## config.mk

```make
export PLATFORM = ihp-sg13g2
export DESIGN_NAME = pri_enc_sched
export DESIGN_NICKNAME = d
export VERILOG_FILES = /design/src/rtl/pri_enc_sched_pkg.sv /design/src/rtl/pri_enc_sched_comb.sv /design/src/rtl/pri_enc_sched.sv
export SDC_FILE = /design/constraint.sdc
export NUM_CORES = 1
export LEC_CHECK = 0
export BUFFER_PORTS_ARGS = -buffer_cell sg13g2_buf_2
export CAP_MARGIN = 20
export CORE_AREA = 18 18 81 84
export CTS_CLUSTER_SIZE = 4
export DETAILED_ROUTE_END_ITERATION = 16
export DIE_AREA = 0 0 99 102
export PLACE_DENSITY = 0.65
export SLEW_MARGIN = 10
export SYNTH_ARGS = -nofsm -noshare
export SYNTH_HDL_FRONTEND = slang
export SYNTH_HIERARCHICAL = 1
export SYNTH_SLANG_ARGS = --single-unit
```

## constraint.sdc

```tcl
create_clock -name clk -period 2.2 [get_ports clk]
set_input_delay 0.22 -clock clk [delete_from_list [all_inputs] [get_ports clk]]
set_output_delay 0.22 -clock clk [all_outputs]
set_load 0.05 [all_outputs]
```

## src/rtl/pri_enc_sched_pkg.sv

```systemverilog
// Shared types and helpers for the priority-encoding request scheduler.
package pri_pkg;

  typedef enum logic {
    PRI_FIXED = 1'b0,
    PRI_RR    = 1'b1
  } pri_mode_e;

  // Index width that never collapses to zero bits.
  function automatic int clog2_safe(input int n);
    return (n <= 2) ? 1 : $clog2(n);
  endfunction

endpackage

```

## src/rtl/pri_enc_sched_comb.sv

```systemverilog
// Combinational highest-set-index encoder with a found flag.
module pri_enc_comb #(
  parameter int N = 8,
  parameter int W = 3
) (
  input  logic [N-1:0] vec,
  output logic [W-1:0] idx,
  output logic         found
);

  always_comb begin
    idx   = '0;
    found = 1'b0;
    for (int i = 0; i < N; i++) begin
      if (vec[i]) begin
        idx   = W'(i);
        found = 1'b1;
      end
    end
  end

endmodule

```

## src/rtl/pri_enc_sched.sv

```systemverilog
// Registered N-channel request scheduler: latches requests as pending and
// hands out one channel index at a time on a valid/ready port.
module pri_enc_sched
  import pri_pkg::*;
#(
  parameter  int N  = 8,
  parameter  int RR = 0,
  localparam int W  = clog2_safe(N)
) (
  input  logic         clk,
  input  logic         rst,
  input  logic [N-1:0] req,
  input  logic [N-1:0] mask,
  output logic         out_valid,
  input  logic         out_ready,
  output logic [W-1:0] out_idx,
  output logic [N-1:0] pend,
  output logic         any_pend
);

  logic [N-1:0] elig, below, lo_vec, claim, pend_nxt;
  logic [W-1:0] ptr, lo_idx, hi_idx, sel;
  logic         lo_found, hi_found, load;

  assign elig = (pend | req) & ~mask;

  // Channels strictly below ptr are searched first; ptr stays 0 in fixed
  // mode so this vector is empty and the full-vector search decides alone.
  always_comb begin
    below = '0;
    for (int k = 0; k < N; k++) below[k] = (k < int'(ptr));
  end

  assign lo_vec = elig & below;

  pri_enc_comb #(.N(N), .W(W)) u_enc_lo (
    .vec   (lo_vec),
    .idx   (lo_idx),
    .found (lo_found)
  );

  pri_enc_comb #(.N(N), .W(W)) u_enc_hi (
    .vec   (elig),
    .idx   (hi_idx),
    .found (hi_found)
  );

  assign sel      = lo_found ? lo_idx : hi_idx;
  assign load     = (~out_valid | out_ready) & hi_found;
  assign claim    = load ? ({{(N-1){1'b0}}, 1'b1} << sel) : '0;
  assign pend_nxt = (pend | req) & ~claim;

  always_ff @(posedge clk) begin
    if (rst) begin
      pend      <= '0;
      any_pend  <= 1'b0;
      out_valid <= 1'b0;
      out_idx   <= '0;
      ptr       <= '0;
    end else begin
      pend     <= pend_nxt;
      any_pend <= |pend_nxt;
      if (load) begin
        out_idx   <= sel;
        out_valid <= 1'b1;
        if (RR == int'(PRI_RR)) ptr <= sel;
      end else if (out_ready) begin
        out_valid <= 1'b0;
      end
    end
  end

endmodule

```

Word level (Yosys, flattened, before mapping)
Cells that the tools add are included.
{"block": "word_totals", "input_bits": 19, "output_inout_bits": 13, "ff_bits": 13}
{"block": "op_classes", "reduce_logical": 2, "shifts": 1, "n_bitwise": 8, "n_mux": 18}
{"op": "$and 8x8->8", "count": 2}
{"op": "$not 8->8", "count": 2}
{"op": "$mux 3", "count": 4}
{"op": "$mux 1", "count": 11}
{"op": "$mux 8", "count": 1}
{"op": "$or 8x8->8", "count": 1}
{"op": "$reduce_or 8->1", "count": 1}
{"op": "$shl 1x3->8 const A", "count": 1}
{"op": "$mux 2", "count": 2}
{"op": "$reduce_bool 2->1", "count": 1}
{"op": "$and 1x1->1", "count": 1}
{"op": "$not 1->1", "count": 1}
{"op": "$or 1x1->1", "count": 1}

Logic depth before layout (Yosys ltp)
Gate-level depths: netlist of run 1.
{"block": "depth", "ltp_word": 15, "ltp_mapped": 11, "mapped_depth_nobuf": 11}

By module
Netlist of run 1, hierarchy kept.
{"mod": "pri_enc_sched", "instances": 1, "seq_area_each_um2": 636.9, "area_per_inst_um2": 1340.8, "cells_per_inst": 91}
{"mod": "pri_enc_comb", "instances": 2, "seq_area_each_um2": 0.0, "area_per_inst_um2": 114.3, "cells_per_inst": 12}

Worst setup path after synthesis of run 1
No wires, ideal clock.
{"block": "synth_timing", "path_kind": "reg-to-reg", "startpoint": "reg pend[7]", "endpoint": "reg any_pend", "t_arrival_ps": 1339, "path_stages_with_launch": 10, "period_less_slack_ps": 1462, "required_time_ps": 2077, "path_slack_ps": 738, "setup_time_ps": 123, "path_cell_list": "dfrbpq_1 or2_1 nor2b_1 or4_1 mux2_2 or3_1 o21ai_1 a221oi_1 nor2_1 o21ai_1"}
{"block": "synth_via", "elab_chain_cells": 8, "word_cells_on_any_way": 10}
{"item": "from (decl)", "line": "pri_enc_sched.sv:17", "source": "output logic [N-1:0] pend,"}
{"item": "from (signal assigned)", "line": "pri_enc_sched.sv:61", "source": "pend <= pend_nxt;"}
{"item": "$or 8x8->8", "line": "pri_enc_sched.sv:25", "source": "assign elig = (pend | req) & ~mask;"}
{"item": "$and 8x8->8", "line": "pri_enc_sched.sv:25"}
{"item": "via elig[7]", "line": "pri_enc_sched.sv:21", "source": "logic [N-1:0] elig, below, lo_vec, claim, pend_nxt;"}
{"item": "$mux 3", "line": "pri_enc_sched_comb.sv:15", "source": "if (vec[i]) begin"}
{"item": "via hi_idx[2]", "line": "pri_enc_sched.sv:22", "source": "logic [W-1:0] ptr, lo_idx, hi_idx, sel;"}
{"item": "$shl 1x3->8", "line": "pri_enc_sched.sv:50", "source": "assign claim = load ? ({{(N-1){1'b0}}, 1'b1} << sel) : '0;"}
{"item": "$mux 8", "line": "pri_enc_sched.sv:50"}
{"item": "$not 8->8", "line": "pri_enc_sched.sv:51", "source": "assign pend_nxt = (pend | req) & ~claim;"}
{"item": "$and 8x8->8", "line": "pri_enc_sched.sv:51"}
{"item": "$reduce_or 8->1", "line": "pri_enc_sched.sv:62", "source": "any_pend <= |pend_nxt;"}
{"item": "to (signal assigned)", "line": "pri_enc_sched.sv:62"}
{"item": "to (decl)", "line": "pri_enc_sched.sv:18", "source": "output logic any_pend"}
The timed path passes the listed nets, and every way through them passes these cells.
A chain may end at the register's enable or synchronous reset.

Worst setup path in the final report of run 1
Same ends and word-level chain as after synthesis.

==> flow_summary_export.csv, run 1 <==
group,metric,value,unit
critical_path,r2r_setup_slack,680,ps
critical_path,start_kind,"flip-flop",
synth,synth-seq-cells,13,
synth,synth_area_leaders,"dfrbpq_1 (41%), nor2_1 (13%), a21oi_1 (8.7%)",
synth,yosysTopAreaCell,"dfrbpq_1",
sta,period_share,68.9,%
clock_network,cts.reportedPaths.clkPinSlew,80,ps
power,max-vdd-ir-drop,1.55,mV
job,cap_violations,0,
layout,diodes,0,
global_routing,grt_pass1_wl,5450,um
sta,slew_headroom,92.8,%
layout,fin_area,2100,sq um
sta,rsz0062_at_grt,"no",
route,drt_pass1_iterations,4,
floorplanning,taps,0,
critical_path,worst-path-max-fanout,7,
synth,syn_avg_cell_area,13.6,sq um
clock_network,clock_latency,180,ps
layout,instances_no_fill,182,
place,place_inst,178,
global_routing,gr-usage-all-layers,4.82,%
sta,worstMarginPinSlew,181,ps
synth,yosys_warnings,5,
hold_path,whs_endpoint,"pend[7]",
place,io_buffer_count,31,
floorplanning,dieArea,10100,sq um
synth,synth_ff_type,"dfrbpq_1",
sta,final_max_slew_viol_count,0,
sta,hold_violations,0,
critical_path,crit_type,"flip-flop to flip-flop",
synth,synth.most_common_cell,"nor2_1",
clock_network,cts-root-buf,"buf_2",
hold_path,min-delay-start,"rst",
layout,multiInputGateArea,860,sq um
clock_network,numCtsBuffers,3,
floorplanning,core_area,4010,sq um
floorplanning,pin_count,32,
critical_path,max_stage_delay,200,ps
clock_network,cts.htree.levels,1,
route,viasPerCell,4.86,
floorplanning,initial_core_util,39.1,%
hold_path,hold_depth,2,
route,drtIter0Drc,109,
critical_path,ff2ff_path_depth,9,
sta,min_period,1520,ps
layout,seqCellArea,637,sq um
route,antenna_left,0,
route,wl,3330,um
route,vias,885,
power,p_per_area,257,nW/um^2
hold_path,hp-class,"primary input to flip-flop",
synth,synth.distinct_cells,27,
clock_network,postCtsHoldBufs,0,
floorplanning,chipWidth,99,um
layout,area_delta_synth_final,33.8,%
synth,ys_seq_area_share,40.6,%
place,place_congestion,0.510,
sta,timing.hold.ws,214,ps
clock_network,clock_sinks,13,
sta,fin_tns_setup,0,ps
sta,fin_worst_skew,7.56,ps
layout,drive_above_1_share,22.5,%
layout,final_nets,202,
critical_path,cp.required,2270,ps
clock_network,post-cts-setup-buffers,0,
power,leakage,125,nW
global_routing,grt_pass1_vias,909,
sta,max_freq,660,MHz
layout,fill_cells,256,
critical_path,r2r_end,"any_pend",
global_routing,antenna_found_initial,0,
synth,synth_top_area_share,40.6,%
clock_network,cts_tree,"done",
sta,drv_fanout,0,
critical_path,worstPathArrival,1590,ps
route,drc,0,
synth,synthCells,115,
clock_network,ctsLongestPathBuffers,2,
clock_network,cts-resized-gates,0,
place,place_area,2070,sq um
global_routing,grt_max_degree,12,
critical_path,r2r_start,"pend[7]",
synth,yosys-top-cells-count,"nor2_1 (28), a21oi_1 (15), dfrbpq_1 (13)",
floorplanning,placementRows,17,
route,wl_per_cell,18.3,um
critical_path,crit_path_end_kind,"flip-flop",
synth,syn_area,1570,sq um
critical_path,path_cells,"or2_1, nor2b_1, or4_1, nand2b_1, nand2_2, nor2_1, a21oi_1, nor4_1, o21ai_1",
global_routing,overflow,0,
outcome,status,"completed",
sta,setup_viol,0,
place,post-dp-hpwl,2840,um
critical_path,crit_path_top_delay_cell,"dfrbpq_1",
floorplanning,die_h,102,um
## layout make-up
class / instances / area share [%]
multi-input combinational: 93 / 41.0
sequential: 13 / 30.3
timing repair buffer: 32 / 13.7
tie: 35 / 12.1
clock buffer: 3 / 1.30
inverter: 5 / 1.30
clock inverter: 1 / 0.259
## cell families (layout without fill, tap and decap cells)
kind of cell,Yosys count,after routing,share of synthesized area (%)
buffers and inverters,7,41,3.70
DFF,13,13,40.6
muxes,1,1,1.27
and+or+nand+nor,67,67,38.3
other,2,35,0.925
AOI/OAI and AO/OA,25,25,15.3
## metal layers
layer   wire, um  GRT usage [%]
Metal4        70          0.141
Metal5         0              0
Metal2      1670           11.4
Metal3      1590           8.06
## critical path, delay by kind of cell, from the launching register on
kind             cells  cell delay, ps
AO/OA/AOI/OAI        2             200
flip-flops           1             200
AND/OR/NAND/NOR      7            1010
## power by group
part           internal (mW)  switching [mW]
clock                 0.0289          0.0508
sequential             0.333         0.00534
combinational         0.0452          0.0775
## metrics by stage
| stage | power [mW] | util, % | worst slack [ps] |
|---|---|---|---|
| 3_3_place_gp | 0.465 | 51.5 | 607 |
| 4_1_cts | 0.546 | 52.4 | 686 |
| 5_1_grt | 0.570 | 52.4 | 538 |
| 6_report | 0.541 | 52.4 | 684 |
| 2_1_floorplan | 0.429 | - | 738 |
| 3_5_place_dp | 0.465 | 51.5 | 623 |
## flip-flops by register name (all words and copies together) (netlist names)
register / flops
pend: 8
out_valid: 1
any_pend: 1
out_idx: 3
## cell usage in the layout (no fill, tap or decap), types with 3 or more instances in the layout
cell,n
tielo,22
o21ai_1,7
nor2_1,28
nor4_1,3
nor3_1,6
a21oi_1,15
dfrbpq_1,13
nor2b_1,9
tiehi,13
buf_2,34
inv_1,6
nand2b_1,5
## worst max path at each step
stage	start	end	slack [ps]	depth (start not counted)
after global routing	pend[4]	any_pend	540	10
after detailed placement	req[7]	any_pend	620	10
after global placement	req[7]	any_pend	610	10
after CTS	pend[7]	any_pend	690	9
after floorplan	pend[7]	any_pend	740	9
final	pend[7]	any_pend	680	9
Note: power is estimated with default switching activity, not from simulation.
==> inputs of run 2 (changes only) <==
- clock period: 2.2 -> 1.55 ns (I/O delays scaled with it)
==> flow_summary_export.csv, run 2 (synthesis gave the netlist of run 1 again) <==
group,metric,value,unit
sta,min_period,1460,ps
route,highest_layer,"Metal4",
power,clockPowerShare,14.9,%
route,antenna_left,0,
layout,instances_no_fill,190,
route,drtIter0Drc,60,
layout,drive_above_1_share,25.3,%
power,p_per_area,357,nW/um^2
place,io_buffer_count,31,
layout,final_nets,210,
route,wl_metal2,1720,um
hold_path,hold_depth,2,
layout,largest_reg_flops,8,
route,wl_metal4,61,um
power,leakage,117,nW
critical_path,critical-path-top-delay-family,"simple AND/OR/NAND/NOR gates",
sta,fin_tns_setup,0,ps
route,vias,917,
sta,period_share,94.0,%
floorplanning,chipWidth,99,um
floorplanning,dieArea,10100,sq um
critical_path,cp.depth,9,
sta,setup_ws,93.3,ps
place,place_area,2080,sq um
job,cap_violations,0,
sta,setup_viol,0,
global_routing,grt_pass1_vias,935,
power,switching_share,25.2,%
floorplanning,initial_core_util,39.1,%
critical_path,r2r_start,"pend[7]",
clock_network,clock_latency,180,ps
route,viasPerCell,4.83,
global_routing,grt_max_degree,12,
floorplanning,core_area,4010,sq um
place,post-dp-hpwl,2840,um
critical_path,path_common_cell,"o21ai_1",
floorplanning,taps,0,
sta,max_freq,686,MHz
global_routing,antenna_found_initial,0,
clock_network,postCtsHoldBufs,0,
layout,diodes,0,
critical_path,cp.required,1630,ps
sta,slew_headroom,93.3,%
layout,top_register,"pend",
critical_path,crit_type,"flip-flop to flip-flop",
sta,hold_violations,0,
clock_network,cts.reportedPaths.clkPinSlew,90,ps
sta,final_max_slew_viol_count,0,
route,wl_per_cell,18.0,um
route,wl_metal3,1640,um
floorplanning,placementRows,17,
layout,final_common_cell,"buf_2",
route,drt_pass1_iterations,4,
critical_path,crit_path_top_delay_cell,"dfrbpq_1",
place,place_inst,180,
route,drc,0,
power,p_switching,0.197,mW
hold_path,hp-class,"primary input to flip-flop",
layout,fin_area,2190,sq um
layout,largest_registers,"pend: 8 flops, out_idx: 3 flops",
sta,worstMarginPinSlew,169,ps
place,place_congestion,0.510,
clock_network,ctsLongestPathBuffers,2,
critical_path,r2r_setup_slack,90,ps
clock_network,cts.htree.levels,1,
critical_path,worst-path-max-fanout,5,
critical_path,r2r_end,"any_pend",
power,seqPwrFrac,61.4,%
floorplanning,pin_count,32,
place,place_ws,49.1,ps
sta,drv_fanout,0,
critical_path,max_stage_delay,200,ps
clock_network,clock_sinks,13,
critical_path,ff2ff_path_depth,9,
critical_path,crit_path_end_kind,"flip-flop",
route,wl,3420,um
hold_path,min-delay-start,"rst",
critical_path,path_cells,"or2_1, nor2b_2, or4_1, mux2_2, or3_1, o21ai_1, a221oi_1, nor2_1, o21ai_1",
critical_path,worstPathArrival,1540,ps
clock_network,numCtsBuffers,3,
hold_path,whs_endpoint,"pend[7]",
global_routing,grt_pass1_wl,5510,um
sta,fin_worst_skew,15.0,ps
power,comb_power_share,23.7,%
power,p_int,0.584,mW
layout,area_delta_synth_final,39.7,%
critical_path,critPathBufInv,0,
clock_network,cts_tree,"done",
layout,final_cell_mix,"buf_2 (34), nor2_1 (25), tielo (22)",
critical_path,start_kind,"flip-flop",
global_routing,gr-usage-all-layers,4.86,%
global_routing,overflow,0,
outcome,status,"completed",
clock_network,cts-root-buf,"buf_2",
floorplanning,die_h,102,um
power,max-vdd-ir-drop,2.35,mV
run 2: changes by cell type in the layout (fill, tap and decap cells not counted), sizes merged:
cell	before	now
buf	35	43
run 2: final cells by class:
class / instances / area (sq um)
Multi-Input combinational cell: 93 / 895
Fill cell: 266 / 1820
Tie cell: 35 / 254
Sequential cell: 13 / 637
Clock buffer: 3 / 27.2
Timing Repair Buffer: 40 / 347
Clock inverter: 1 / 5.44
Inverter: 5 / 27.2
run 2: what timing repair did:
| item | 4_1_cts | 5_1_grt |
|---|---|---|
| endpoints found under the setup margin | 0 | 1 |
| gates resized for setup | 0 | 7 |
| hold endpoints to repair | 0 | 0 |
| setup buffers | 0 | 6 |
run 2: metrics by stage:
| stage | hold WS (ps) | total power, mW | util, % |
|---|---|---|---|
| floorplan | 214 | 0.609 | - |
| detailed placement | 279 | 0.662 | 51.9 |
| global route | 132 | 0.820 | 54.7 |
| finish | 141 | 0.781 | 54.7 |
| CTS | 136 | 0.774 | 52.7 |
| global placement | 278 | 0.661 | 51.9 |
run 2: power by group through the flow:
stage | Combinational (mW) | Clock, mW | Sequential (mW)
detailed placement | 0.173 | 0 | 0.489
global placement | 0.172 | 0 | 0.489
finish | 0.185 | 0.116 | 0.480
CTS | 0.174 | 0.121 | 0.479
global route | 0.205 | 0.135 | 0.480
floorplan | 0.0783 | 0 | 0.530
run 2: worst max path at each step:
stage,start,endpoint
finish,pend[7],any_pend
detailed placement,req[7],any_pend
global route,pend[7],any_pend
global placement,req[7],any_pend
floorplan,pend[7],any_pend
CTS,pend[7],any_pend
run 2: routing by layer:
layer	vias up	global-route usage, %
Metal1	516	-
Metal2	383	11.3
Metal3	18	8.36
Metal4	0	0
Metal5	-	0
==> inputs of run 3 (changes only) <==
- CORE_AREA: 18 18 81 84 -> not set
- CORE_UTILIZATION: not set -> 40
- DIE_AREA: 0 0 99 102 -> not set
- PLACE_DENSITY: 0.65 -> not set
==> flow_summary_export.csv, run 3 (synthesis gave the netlist of run 1 again) <==
group,metric,value,unit
critical_path,cp.required,1630,ps
floorplanning,pin_count,32,
critical_path,r2r_start,"pend[7]",
power,leakage,104,nW
critical_path,worst-path-max-fanout,6,
layout,top_register,"pend",
floorplanning,initial_core_util,41.9,%
layout,drive_above_1_share,28.0,%
sta,hold_violations,0,
layout,final_common_cell,"buf_2",
clock_network,ctsLongestPathBuffers,2,
clock_network,clock_latency,180,ps
hold_path,whs_endpoint,"out_idx[1]",
place,io_buffer_count,31,
clock_network,cts-root-buf,"buf_2",
route,vias,903,
critical_path,start_kind,"flip-flop",
route,drc,0,
route,wl_per_cell,18.2,um
sta,period_share,93.6,%
floorplanning,placementRows,16,
sta,slew_headroom,92.8,%
power,switching_share,25.3,%
global_routing,antenna_found_initial,0,
critical_path,crit_type,"flip-flop to flip-flop",
layout,largest_registers,"pend: 8 flops, out_idx: 3 flops",
global_routing,grt_max_degree,12,
outcome,status,"completed",
clock_network,cts_tree,"done",
sta,rsz0062_at_grt,"no",
clock_network,numCtsBuffers,3,
layout,fill_cells,238,
layout,area_delta_synth_final,38.2,%
sta,timing.hold.ws,160,ps
power,clockPowerShare,15.0,%
route,wl_metal4,52,um
critical_path,path_cells,"or2_1, nor2b_2, or4_1, mux2_2, or3_1, o21ai_1, a221oi_1, nor2_1, o21ai_1",
power,max-vdd-ir-drop,1.46,mV
sta,worstMarginPinSlew,181,ps
power,comb_power_share,23.4,%
route,drt_pass1_iterations,4,
place,place_area,2080,sq um
critical_path,ff2ff_path_depth,9,
route,viasPerCell,4.85,
route,drtIter0Drc,24,
layout,largest_reg_flops,8,
route,wl_metal3,1500,um
layout,final_nets,206,
floorplanning,taps,0,
critical_path,max_stage_delay,200,ps
layout,diodes,0,
power,p_per_area,360,nW/um^2
sta,max_freq,689,MHz
place,place_congestion,0.516,
power,p_switching,0.197,mW
sta,setup_viol,0,
critical_path,worstPathArrival,1530,ps
critical_path,r2r_setup_slack,100,ps
job,cap_violations,0,
sta,final_max_slew_viol_count,0,
route,wl_metal2,1840,um
critical_path,path_common_cell,"o21ai_1",
global_routing,gr-usage-all-layers,5.08,%
clock_network,cts.reportedPaths.clkPinSlew,90,ps
sta,fin_worst_skew,12.6,ps
hold_path,hp-class,"primary input to flip-flop",
route,antenna_left,0,
floorplanning,die_h,97.6,um
critical_path,crit_path_end_kind,"flip-flop",
clock_network,clock_sinks,13,
critical_path,r2r_end,"any_pend",
hold_path,min-delay-start,"rst",
sta,fin_tns_setup,0,ps
layout,fin_area,2170,sq um
floorplanning,chipWidth,97.6,um
hold_path,hold_depth,2,
global_routing,grt_pass1_wl,5200,um
clock_network,cts.htree.levels,1,
global_routing,grt_pass1_vias,878,
critical_path,crit_path_top_delay_cell,"dfrbpq_1",
layout,final_cell_mix,"buf_2 (34), tielo (22), nor2_1 (20)",
sta,min_period,1450,ps
power,p_int,0.583,mW
route,highest_layer,"Metal4",
power,seqPwrFrac,61.6,%
place,post-dp-hpwl,2910,um
floorplanning,core_area,3740,sq um
sta,drv_fanout,0,
floorplanning,dieArea,9530,sq um
global_routing,overflow,0,
route,wl,3390,um
==> run 3: changes by cell type in the layout (fill, tap and decap cells not counted), sizes merged <==
cell  delta
buf      -4
==> run 3: area by class of cell <==
class | count | area [sq um] | share of cell area, %
Tie cell | 35 | 254 | 11.7
Clock buffer | 3 | 27.2 | 1.26
Sequential cell | 13 | 639 | 29.5
Clock inverter | 1 | 5.44 | 0.251
Multi-Input combinational cell | 93 | 898 | 41.4
Inverter | 5 | 27.2 | 1.26
Timing Repair Buffer | 36 | 318 | 14.6
==> run 3: worst max path at each step <==
stage / from / cells past startpoint / to / slack (ps)
floorplan: pend[7] / 9 / any_pend / 90
CTS: pend[7] / 10 / any_pend / 40
global placement: req[7] / 10 / any_pend / 40
detailed placement: req[7] / 10 / any_pend / 30
finish: pend[7] / 9 / any_pend / 100
global route: pend[6] / 9 / any_pend / 6
==> run 3: through the flow <==
step           total power [mW]  utilization (%)  std cells  worst slack [ps]
2_1_floorplan             0.609                -        148              87.9
6_report                  0.781             57.9        186              99.2
5_1_grt                   0.816             57.9        186              5.68
3_5_place_dp              0.663             55.6        180              27.2
3_3_place_gp              0.661             55.6        180              36.7
4_1_cts                   0.775             56.4        184              42.0
==> run 3: repair_timing <==
action / 4_1_cts / 5_1_grt
endpoints found under the setup margin: 0 / 1
gates resized for setup: 0 / 11
setup buffers: 0 / 2
hold buffers: 0 / 0
==> run 3: layer usage <==
layer | vias to the layer above | track usage [%]
Metal4 | 0 | 0
Metal2 | 381 | 12.8
Metal3 | 13 | 8.12
Metal1 | 509 | -
Metal5 | - | 0
==> run 3: power groups by stage <==
stage | combinational [mW] | sequential (mW) | clock (mW)
floorplan | 0.0783 | 0.530 | 0
global placement | 0.172 | 0.489 | 0
detailed placement | 0.174 | 0.490 | 0
CTS | 0.174 | 0.479 | 0.122
global route | 0.201 | 0.482 | 0.133
finish | 0.183 | 0.481 | 0.117
==> run 3: critical path, delay by kind of cell, from the launching register on <==
| kind | cells | cell delay, ps |
|---|---|---|
| flip-flops | 1 | 200 |
| AND/OR/NAND/NOR | 5 | 680 |
| multiplexers | 1 | 180 |
| AO/OA/AOI/OAI | 3 | 290 |
